`src/rtl/uart_tx_arbiter.sv`:
```
`default_nettype none
// ============================================================================
// Module   : uart_tx_arbiter
// Brief    : Round-robin, packet-granular sharing of one 8N1 UART transmitter
//            byte interface between NUM_REQ valid/ready byte-stream producers.
// Revision : 1.0 - initial release
// ============================================================================
module uart_tx_arbiter #(
  parameter int NUM_REQ   = 4,
  parameter int MAX_BURST = 16
) (
  input  logic                       clk,
  input  logic                       rst_n,
  input  logic [NUM_REQ-1:0]         req_valid,
  input  logic [8*NUM_REQ-1:0]       req_data,
  input  logic [NUM_REQ-1:0]         req_last,
  output logic [NUM_REQ-1:0]         req_ready,
  output logic                       tx_data_valid,
  output logic [7:0]                 tx_data,
  input  logic                       tx_data_ready,
  output logic [$clog2(NUM_REQ)-1:0] grant_id,
  output logic                       busy
);

  localparam int c_ID_W  = $clog2(NUM_REQ);
  localparam int c_IDX_W = c_ID_W + 1;
  localparam int c_CNT_W = $clog2(MAX_BURST + 1);
  localparam logic [c_ID_W-1:0]  c_LAST_ID = c_ID_W'(NUM_REQ - 1);
  localparam logic [c_CNT_W-1:0] c_CNT_MAX = c_CNT_W'(MAX_BURST - 1);
  localparam logic [c_IDX_W-1:0] c_NUM_REQ = c_IDX_W'(NUM_REQ);

  typedef enum logic [0:0] {
    S_IDLE  = 1'b0,
    S_GRANT = 1'b1
  } state_t;

  state_t              r_state;
  logic [c_ID_W-1:0]   r_rr_ptr;
  logic [c_ID_W-1:0]   r_grant_id;
  logic [c_CNT_W-1:0]  r_burst_cnt;

  logic [7:0]          w_req_bytes [NUM_REQ];
  logic [c_ID_W-1:0]   w_winner;
  logic [c_IDX_W-1:0]  w_idx;
  logic                w_active;
  logic                w_xfer;
  logic                w_release;
  logic [c_ID_W-1:0]   w_next_ptr;

  generate
    for (genvar gi = 0; gi < NUM_REQ; gi++) begin : g_unpack
      assign w_req_bytes[gi] = req_data[8*gi +: 8];
    end
  endgenerate

  // Scan offsets from highest to lowest so the nearest valid requester at or
  // above the pointer (with wrap) is the one left in w_winner.
  always_comb begin
    w_winner = r_rr_ptr;
    w_idx    = '0;
    for (int k = NUM_REQ - 1; k >= 0; k--) begin
      w_idx = {1'b0, r_rr_ptr} + c_IDX_W'(k);
      if (w_idx >= c_NUM_REQ) begin
        w_idx = w_idx - c_NUM_REQ;
      end
      if (req_valid[w_idx[c_ID_W-1:0]]) begin
        w_winner = w_idx[c_ID_W-1:0];
      end
    end
  end

  // Gated by rst_n so nothing is accepted in a cycle where reset abandons a grant.
  assign w_active = rst_n && (r_state == S_GRANT);

  always_comb begin
    tx_data_valid = 1'b0;
    tx_data       = 8'h00;
    req_ready     = '0;
    if (w_active) begin
      tx_data_valid         = req_valid[r_grant_id];
      tx_data               = w_req_bytes[r_grant_id];
      req_ready[r_grant_id] = tx_data_ready;
    end
  end

  assign w_xfer     = w_active && req_valid[r_grant_id] && tx_data_ready;
  assign w_release  = w_xfer && (req_last[r_grant_id] || (r_burst_cnt == c_CNT_MAX));
  assign w_next_ptr = (r_grant_id == c_LAST_ID) ? '0 : r_grant_id + 1'b1;

  always_ff @(posedge clk) begin
    if (!rst_n) begin
      r_state     <= S_IDLE;
      r_rr_ptr    <= '0;
      r_grant_id  <= '0;
      r_burst_cnt <= '0;
    end else begin
      case (r_state)
        S_IDLE: begin
          if (|req_valid) begin
            r_grant_id  <= w_winner;
            r_burst_cnt <= '0;
            r_state     <= S_GRANT;
          end
        end
        S_GRANT: begin
          if (w_release) begin
            r_state     <= S_IDLE;
            r_rr_ptr    <= w_next_ptr;
            r_burst_cnt <= '0;
          end else if (w_xfer) begin
            r_burst_cnt <= r_burst_cnt + 1'b1;
          end
        end
        default: r_state <= S_IDLE;
      endcase
    end
  end

  assign grant_id = r_grant_id;
  assign busy     = (r_state == S_GRANT);

endmodule
`default_nettype wire

```
`config.mk`:
```
export PLATFORM = ihp-sg13g2
export DESIGN_NAME = uart_tx_arbiter
export DESIGN_NICKNAME = d
export VERILOG_FILES = /design/src/rtl/uart_tx_arbiter.sv
export SDC_FILE = /design/constraint.sdc
export NUM_CORES = 1
export LEC_CHECK = 0
export ABC_AREA = 1
export BUFFER_PORTS_ARGS = -buffer_cell sg13g2_buf_2
export CORE_MARGIN = 20
export CORE_UTILIZATION = 42
export DETAILED_ROUTE_END_ITERATION = 10
export PLACE_DENSITY_LB_ADDON = 0.25
export SLEW_MARGIN = 20
export SYNTH_ARGS = -nofsm -noshare
export SYNTH_HDL_FRONTEND = slang
export SYNTH_SLANG_ARGS = --single-unit
```
`constraint.sdc`:
```
create_clock -name clk -period 1 [get_ports clk]
set_input_delay 0.05 -clock clk [delete_from_list [all_inputs] [get_ports clk]]
set_output_delay 0.05 -clock clk [all_outputs]
set_load 0.05 [all_outputs]
```
### Word level (Yosys, flattened, before mapping)

Cells that the tools add are included.

| storage, ports and cells | value |
|---|---|
| RAM bits | 0 |
| bits in read-only memories | 0 |
| memories kept | 0 |
| bits in latches | 0 |
| register bits | 10 |
| logic and storage cells | 77 |
| input bits | 43 |
| output and inout bits | 16 |

| cells by class | value |
|---|---|
| multiply operators | 0 |
| magnitude comparators | 11 |
| add/subtract/negate cells | 9 |
| equality and inequality tests | 4 |
| mux-type cells | 36 |
| reductions and logical operators | 10 |
| shifts and indexed selects | 0 |
| bitwise operators | 3 |
| div/mod/pow operators | 0 |

Operator list:

| operator | count |
|---|---|
| 8-bit 2-to-1 mux | 3 |
| 2-bit 2-to-1 mux | 9 |
| 8-bit binary-select mux with 2-bit select | 1 |
| 2-bit by 3-bit less-than comparator with 1-bit output, second input constant | 5 |
| 5-bit 2-to-1 mux | 3 |
| 1-bit binary-select mux with 2-bit select | 6 |
| 3-bit greater-or-equal comparator, second input constant | 4 |
| 1-bit 2-to-1 mux | 10 |
| 5-bit one-hot mux with 2 select lines | 1 |
| 2-bit by 1-bit subtractor with 2-bit output, second input constant | 4 |
| 2-bit by 2-bit adder with 3-bit output, second input constant | 2 |
| 2-bit AND reduction | 3 |
| 5-bit by 1-bit adder with 5-bit output, second input constant | 1 |
| 5-bit by 4-bit == test with 1-bit output, second input constant | 1 |
| 1-bit logical AND | 5 |
| 4-bit bitwise AND | 1 |
| 4-bit 2-to-1 mux | 1 |
| 4-bit OR reduction | 1 |
| 2-bit by 1-bit adder with 3-bit output, second input constant | 1 |
| 2-bit by 3-bit greater-or-equal comparator with 1-bit output, second input constant | 1 |
| 3-bit by 1-bit inequality test with 1-bit output, second input constant | 1 |
| 2-bit NOT with 3-bit output | 1 |
| 2-bit by 1-bit adder with 2-bit output, second input constant | 1 |
| 1-bit demux with 2-bit select | 1 |
| 6 further kinds | 6 |

### Logic depth before layout (Yosys ltp)

Gate-level depths: netlist of run 1.

| logic depth | value |
|---|---|
| word-level depth | 9 |
| depth in mapped cells | 12 |

### Worst setup path after synthesis of run 1

Ideal clock, no wire load.

| path | value |
|---|---|
| kind | register to register |
| start | register r_grant_id[0] (netlist: grant_id[0]) |
| end | register r_burst_cnt[1] |
| cell stages (with the launch flop) | 11 |
| library setup time | 0.121 ns |
| path slack | -0.250 ns |
| required time | 0.879 ns |
| data arrival time | 1.129 ns |
| cells stage by stage | dfrbpq_1 nand2_2 inv_4 nand2_2 o21ai_1 nor2_2 o21ai_1 nand2_1 nand2b_1 nand2_1 nor2_1 |

| between the ends | value |
|---|---|
| word-level cells in the longest chain between the ends | 7 |
| elaborated cells on any way between the ends | 12 |

Ends and longest elaborated chain:

| what | line | text |
|---|---|---|
| from (decl) | 39 | `logic [c_ID_W-1:0] r_grant_id;` |
| from (signal assigned) | 100 | `r_grant_id <= w_winner;` |
| 1-bit binary-select mux with 2-bit select | 86 | `assign w_xfer = w_active && req_valid[r_grant_id] && tx_data_ready;` |
| 1-bit 2-to-1 mux (not written as such) | 86 |  |
| 1-bit logical AND (2 in a row) | 86 |  |
| 1-bit logical AND | 87 | `assign w_release = w_xfer && (req_last[r_grant_id] \|\| (r_burst_cnt == c_CNT_MAX));` |
| 5-bit 2-to-1 mux or 3-bit by 1-bit inequality test with 1-bit output (tied branches) | -- |  |
| 5-bit one-hot mux with 2 select lines or 2-bit AND reduction (tied branches) | -- |  |
| to (signal assigned) | 111 | `r_burst_cnt <= r_burst_cnt + 1'b1;` |
| to (decl) | 40 | `logic [c_CNT_W-1:0] r_burst_cnt;` |

Several ways; a longest one is shown, not always the timed one. The select of a mux whose other input is x is not followed.
A chain may end at the register's enable or synchronous reset.

### Worst setup path in the final report of run 1

| path | value |
|---|---|
| start | register r_grant_id[1] (netlist: grant_id[1]) |
| end | register r_burst_cnt[0] |

The elaborated chain is that of the path after synthesis.

==> flow_metrics.tcl, run 1 <==
set metrics [dict create \
    outcome "complete, but fails checks" \
    violations "setup timing" \
    synth_warnings 1 \
    vias 1390 \
    dr.pass1.iters 4 \
    worst_slack_ns -0.0533 \
    min_path_cells 4 \
    rows 16 \
    hold_buffers 0 \
    hp-start "rst_n" \
    timing.slew.headroom 0.895 \
    die_x_um 104 \
    reg2regPathDepth 11 \
    final_util 0.761 \
    gp_congestion 0.587 \
    grt_usage 0.0683 \
    cp-end-kind "flop" \
    hpwl_um 4480 \
    ys_types 21 \
    dpl_cell_area_mm2 0.00255 \
    critical_path_class "flop to flop" \
    fp.coreArea_mm2 0.00386 \
    drt-metal2-wl_um 3110 \
    tns_ns -0.443 \
    max_freq_ghz 0.949 \
    arrival_ns 1.09 \
    final_cell_area_mm2 0.00294 \
    synth.avg_cell_area_um2 10.8 \
    synth_seq_cells 10 \
    setup_viol 15 \
    wl_metal4_um 209 \
    port_buffers 58 \
    slew_viol_final 0 \
    hold_class "primary input to flop" \
    ir_drop_mv 7.81 \
    wl_metal3_um 2360 \
    cp-start-kind "flop" \
    ant_nets 0 \
    critPathMaxFanout 6 \
    crit_chain "nand2_2, inv_4, nand2_2, o21ai_1, nor2_2, o21ai_1, buf_2, inv_1, nor2_1, nor2_1, nor2_1" \
    period_minus_slack_ns 1.05 \
    clk_path_buf_depth 2 \
    drt-vias-per-instance 5.19 \
    clk_latency_ns 0.16 \
    nets 312 \
    die_y_um 104 \
    first_global_vias 1311 \
    required_ns 1.04 \
    synth_area_leaders "dfrbpq_1, nand2_1, nor2_1, a22oi_1, a21oi_1" \
    syn-instance-count 161 \
    power_density_mw_per_mm2 415 \
    cts-root-buf "buf_2" \
    cts_tree "done" \
    layout.cells.most_common "buf_2" \
    r2r-start "grant_id[1]" \
    io_pins 59 \
    start_util 0.449 \
    finalClockSkew_ns 0.00891 \
    drive_gt1_frac 0.392 \
    gr-total-overflow 0 \
    cp_slowest_stage_delay_ns 0.23 \
    yosysTopAreaCell "dfrbpq_1" \
    drc 0 \
    clk_pin_slew_ns 0.07 \
    yosysSeqAreaShare 0.283 \
    cts_buffers 3 \
    worst_pin_slew_ns 0.262 \
    diodes 0 \
    htreeDepth 1 \
    max_cap_viol_count 0 \
    n_tap_cell 0 \
    p_leak_nw 81.7 \
    initialDrtViolationCount 88 \
    crit_slowest_cell "dfrbpq_2" \
    cpMostUsedCell "nor2_1" \
    fin_crit_sh 1.05 \
    wire_per_inst_um 21.2 \
    hold_viol 0 \
    grt_max_degree 9 \
    final_cell_mix "buf_2, nand2_1, buf_1, nor2_1, a22oi_1" \
    startpoint "grant_id[1]" \
    grt_pass1_wl_um 8270 \
    antenna_found_initial 0 \
    dp_slack_ns -0.0554 \
    die-area_mm2 0.0109 \
    synth_top_cell_area_share 0.283 \
    clock-sinks 10 \
    area_growth_pct 69.5 \
    syn_area_mm2 0.00173 \
    rsz0062_at_grt "true" \
    drv_fanout 0 \
    routed_wirelength_um 5680 \
]
==> sequential cells by signal, indices dropped and copies added (netlist names) <==
register	cells
grant_id	2
busy	1
r_burst_cnt	5
r_rr_ptr	2
==> area by class of cell <==
type                            instances  area (um2)
Tie cell                               10        72.6
Inverter                               21         143
Timing Repair Buffer                   96        1000
Sequential cell                        10         495
Clock buffer                            4        34.5
Multi-Input combinational cell        127        1190
Fill cell                             189         922
==> synth_stat cells <==
cell type   n
a22oi_1    17
nand3_1     2
nor2b_1     4
inv_1      18
buf_4       1
tiehi       1
nand2_2     5
nor2_2      2
nor3_1      4
xnor2_1     1
and2_1      1
nor2_1     26
nand2_1    38
xor2_1      1
inv_2       2
inv_4       1
dfrbpq_1   10
buf_2       1
a21oi_1    15
o21ai_1     8
nand2b_1    3
==> report_power, final <==
group	internal (mW)	switching, mW
sequential	0.564	0.0139
clock	0.0708	0.0838
combinational	0.216	0.271
total	0.851	0.369
==> metrics by stage <==
stage,power [mW],hold slack (ns),std cells
after floorplan,0.809,0.136,170
after detailed placement,0.969,0.281,258
after CTS,1.18,0.200,265
final,1.22,0.203,268
after global routing,1.28,0.225,268
after global placement,0.964,0.282,258
==> logic make-up after synthesis <==
group / after synthesis / share of synthesized area
AOI/OAI and AO/OA: 40 / 0.227
xor gates and xnor gates: 2 / 0.0167
buffers and inverters: 23 / 0.0848
DFF: 10 / 0.283
other: 1 / 0.00419
and+or+nand+nor: 85 / 0.385
==> worst max-delay path, delay by kind of cell (launching register included) <==
kind | cells | cell delay, ns
AND/OR/NAND/NOR | 6 | 0.35
flip-flops | 1 | 0.23
buffers and inverters | 3 | 0.21
AO/OA/AOI/OAI | 2 | 0.14
==> routing by layer <==
layer,part of all wire,up-vias,track usage
Metal1,-,738,-
Metal2,0.55,611,0.187
Metal3,0.42,41,0.0985
Metal4,0.037,0,0
Metal5,0,-,0
==> what timing repair did <==
item | CTS | global route
pin swaps | 8 | 11
setup buffers | 3 | 3
setup endpoints to repair | 17 | 21
resized for setup | 37 | 18
==> path summary, 6_finish.rpt <==
check / slack [ns] / endpoint
max: -0.05 / r_burst_cnt[0]
min: 0.20 / r_burst_cnt[2]
max reg2reg: -0.05 / r_burst_cnt[0]
min reg2reg: 0.30 / r_burst_cnt[4]
Note: power is estimated with default switching activity, not from simulation.
==> inputs of run 2 (changes only) <==
Settings changed: GPL_TIMING_DRIVEN from default to 0.
==> flow_metrics.tcl, run 2 (synthesis gave the netlist of run 1 again) <==
set metrics [dict create \
    cts_tree "done" \
    first_global_vias 1217 \
    largest_reg_flops 5 \
    drive_gt1_frac 0.533 \
    start_util 0.449 \
    rows 16 \
    crit_slowest_cell "dfrbpq_2" \
    io_pins 59 \
    fin_crit_sh 1.23 \
    die_x_um 104 \
    clk_pin_slew_ns 0.07 \
    crit_chain "buf_8, inv_2, nand2_2, o21ai_1, nor2_2, o21ai_1, buf_2, buf_1, nand2_2, nand2_2, nor2_2" \
    crit_family "buffers and inverters" \
    area_growth_pct 82.6 \
    worst-path-buf-inv 4 \
    final_cell_mix "buf_2, nand2_2, buf_1, a22oi_1, nor2_2" \
    max_freq_ghz 0.815 \
    critPathMaxFanout 6 \
    layout.cells.most_common "buf_2" \
    holdWs_ns 0.0834 \
    outcome "complete, but fails checks" \
    grt_pass1_wl_um 7740 \
    rsz0062_at_grt "true" \
    n_tap_cell 0 \
    worst_slack_ns -0.227 \
    port_buffers 58 \
    cts-root-buf "buf_2" \
    die-area_mm2 0.0109 \
    regMostFlops "r_burst_cnt" \
    crit_cells 11 \
    arrival_ns 1.28 \
    p_leak_nw 78.3 \
    cts_buffers 3 \
    htreeDepth 1 \
    period_minus_slack_ns 1.23 \
    max_cap_viol_count 0 \
    place_inst 231 \
    hpwl_um 4140 \
    diodes 0 \
    grt_usage 0.0644 \
    cp_slowest_stage_delay_ns 0.22 \
    clock-sinks 10 \
    die_y_um 104 \
    cp-start-kind "flop" \
    cp-end-kind "flop" \
    initialDrtViolationCount 124 \
    wire_per_inst_um 23.9 \
    timing.slew.headroom 0.935 \
    slew_viol_final 0 \
    worst_pin_slew_ns 0.163 \
    grt_max_degree 9 \
    hold_class "primary input to flop" \
    cpMostUsedCell "nand2_2" \
    hold_viol 0 \
    dr.pass1.iters 4 \
    clk_latency_ns 0.17 \
    clk_path_buf_depth 2 \
    drc 0 \
    dpl_cell_area_mm2 0.00236 \
    finalClockSkew_ns 0.0167 \
    gr-total-overflow 0 \
    antenna_found_initial 0 \
    violations "setup timing" \
    fin_cells 274 \
    setup_viol 18 \
    required_ns 1.05 \
    critical_path_class "flop to flop" \
    final_cell_area_mm2 0.00317 \
    reg2regPathDepth 11 \
    min_path_cells 3 \
    drt-vias-per-instance 5.58 \
    ant_nets 0 \
    vias 1528 \
    ir_drop_mv 4.11 \
    r2r_setup_slack_ns -0.23 \
    gp_congestion 0.595 \
    power_density_mw_per_mm2 413 \
    fp.coreArea_mm2 0.00386 \
    nets 318 \
    routed_wirelength_um 6550 \
    drv_fanout 0 \
]
==> run 2: cell count changes in the layout (fill, tap and decap cells not counted), sizes merged <==
cell	before	now
buf	100	106
==> run 2: path summary, 6_finish.rpt <==
path | startpoint | endpoint
max reg2reg | grant_id[1] | r_burst_cnt[1]
max | grant_id[1] | r_burst_cnt[1]
min reg2reg | r_burst_cnt[4] | r_burst_cnt[4]
min | rst_n | r_burst_cnt[2]
==> run 2: area by class of cell <==
class	count	area, um2
flip-flops and latches	10	497
repair buffers	100	1090
tie cells	10	72.6
clock buffers	4	34.5
inverters	21	149
fillers	143	693
multi-input cells	127	1280
plain buffers	2	47.2
==> run 2: worst reg2reg max path: stages, from the launching register on <==
cell	delay (ns)
dfrbpq_2	0.22
buf_8	0.09
inv_2	0.03
nand2_2	0.07
o21ai_1	0.13
nor2_2	0.07
o21ai_1	0.11
buf_2	0.15
buf_1	0.11
nand2_2	0.06
nand2_2	0.06
nor2_2	0.03
==> run 2: report_power, final <==
part           total (mW)  internal [mW]  switching, mW
Combinational       0.564          0.262          0.302
Sequential          0.580          0.564         0.0159
Clock               0.164         0.0710         0.0933
Total                1.31          0.897          0.412
==> run 2: metrics by stage <==
stage                     TNS (ns)  power, mW  worst slack, ns   util
after detailed placement     -2.24      0.940           -0.367  0.611
after CTS                    -1.77       1.16           -0.140  0.695
after global placement      -0.924      0.932           -0.196  0.606
final                        -2.57       1.31           -0.227  0.820
after floorplan             -0.533      0.809           -0.128      -
after global routing         -4.16       1.37           -0.310  0.820
==> run 2: layer usage <==
layer   global-route usage  up-vias  wire, um
Metal1                   -      752         -
Metal2               0.175      692      3290
Metal3              0.0938       84      2740
Metal4                   0        0       519
Metal5                   0        -         0
==> run 2: repair_timing <==
action | in CTS | in global routing
setup buffers | 23 | 20
cloned | 0 | 0
pin swaps | 10 | 13
hold buffers | 0 | 0
gates resized for setup | 26 | 67
endpoints found under the setup margin | 22 | 22
==> inputs of run 3 (changes only) <==
Settings changed: CORE_AREA from default to 20 20 83 86, CORE_MARGIN 20 to default, CORE_UTILIZATION 42 to default, DIE_AREA from default to 0 0 103 106, HOLD_SLACK_MARGIN from default to 0.06, RECOVER_POWER from default to 25.
Clock period 1 ns to 1.45 ns, I/O delays scaled along.
==> flow_metrics.tcl, run 3 (synthesis gave the netlist of run 1 again) <==
set metrics [dict create \
    outcome "completed" \
    regMostFlops "r_burst_cnt" \
    hold_class "primary input to flop" \
    diodes 0 \
    slew_viol_final 0 \
    ir_drop_mv 4.83 \
    antenna_found_initial 0 \
    die_y_um 106 \
    timing.slew.headroom 0.908 \
    required_ns 1.48 \
    final_cell_mix "buf_2, nand2_1, nor2_1, inv_1, a22oi_1" \
    dp_slack_ns 0.0318 \
    dr.pass1.iters 4 \
    hold_viol 0 \
    fp.coreArea_mm2 0.00377 \
    htreeDepth 1 \
    cp-end-kind "flop" \
    max_freq_ghz 0.785 \
    routed_wirelength_um 4820 \
    drive_gt1_frac 0.309 \
    critical_path_class "flop to flop" \
    clk_pin_slew_ns 0.05 \
    topRoutingLayerUsed "Metal4" \
    wire_per_inst_um 20.4 \
    grt_pass1_wl_um 7310 \
    vias 1200 \
    rows 16 \
    start_util 0.460 \
    drc 0 \
    grt_max_degree 9 \
    io_pins 59 \
    grt_usage 0.0606 \
    first_global_vias 1232 \
    drv_fanout 0 \
    wl_metal4_um 55 \
    gp_congestion 0.612 \
    n_tap_cell 0 \
    hpwl_um 4160 \
    area_growth_pct 38.0 \
    port_buffers 58 \
    gr-total-overflow 0 \
    cts-root-buf "buf_2" \
    clock-sinks 10 \
    setup_viol 0 \
    worst_slack_ns 0.176 \
    final_cell_area_mm2 0.00239 \
    tns_ns 0 \
    period_minus_slack_ns 1.27 \
    rsz0062_at_grt "false" \
    critPathMaxFanout 8 \
    die-area_mm2 0.0109 \
    drt-metal2-wl_um 2240 \
    arrival_ns 1.31 \
    layout.cells.most_common "buf_2" \
    nets 281 \
    finalClockSkew_ns 0.00182 \
    clk_latency_ns 0.16 \
    wl_metal3_um 2520 \
    worst_pin_slew_ns 0.232 \
    p_leak_nw 91.1 \
    dpl_cell_area_mm2 0.00235 \
    power_density_mw_per_mm2 307 \
    largest_reg_flops 5 \
    drt-vias-per-instance 5.08 \
    cp-start-kind "flop" \
    ant_nets 0 \
    cts_tree "done" \
    clk_path_buf_depth 2 \
    final_util 0.634 \
    cts_buffers 3 \
    max_cap_viol_count 0 \
    die_x_um 103 \
    initialDrtViolationCount 58 \
    fin_crit_sh 0.879 \
]
-- run 3: changes by cell type in the layout (fill, tap and decap cells not counted), sizes merged --
cell	before	now
buf	106	68
-- run 3: critical path, cell delays in order, from the launching register on --
cell,delay (ns)
dfrbpq_2,0.23
nor2_2,0.06
buf_4,0.08
buf_1,0.14
nand2_1,0.06
o21ai_1,0.05
nor2_1,0.07
nand2_1,0.09
nand2_2,0.08
nand2_2,0.07
nand2_1,0.04
nand2_1,0.09
nor2_1,0.08
-- run 3: metrics by stage --
stage | hold slack (ns) | std cells | power, mW
6_report | 0.123 | 236 | 0.736
5_1_grt | 0.117 | 236 | 0.776
4_1_cts | 0.114 | 234 | 0.736
3_5_place_dp | 0.271 | 231 | 0.643
3_3_place_gp | 0.270 | 228 | 0.639
2_1_floorplan | 0.158 | 170 | 0.554
-- run 3: area by class of cell --
cell class,count,area (um2)
multi-input combinational,127,1100
sequential,10,494
clock buffer,3,27.2
fill,252,1380
inverter,21,123
timing repair buffer,63,557
buffer,2,21.8
tie,10,72.6
-- run 3: repair_timing --
item                       CTS  global route
hold buffers                 0             0
setup buffers                0             2
resized for setup            0             5
hold endpoints to repair     0             0
setup endpoints to repair    0             5
-- run 3: worst paths after layout --
check                           slack (ns)  depth (start not counted)              to           start
worst min-delay path                  0.12                          3  r_burst_cnt[2]           rst_n
worst min register to register        0.28                          2  r_burst_cnt[4]  r_burst_cnt[4]
worst max-delay path                  0.18                         12  r_burst_cnt[1]     grant_id[1]
worst max register to register        0.18                         12  r_burst_cnt[1]     grant_id[1]
-- run 3: report_power, final --
part           switching, mW  internal [mW]
clock                 0.0520         0.0411
sequential            0.0105          0.389
combinational          0.152         0.0913
total                  0.214          0.522
-- run 3: metal layers --
metal / vias up / GRT usage
Metal1: 674 / -
Metal3: 8 / 0.107
Metal2: 518 / 0.140
Metal4: 0 / 0
Metal5: - / 0
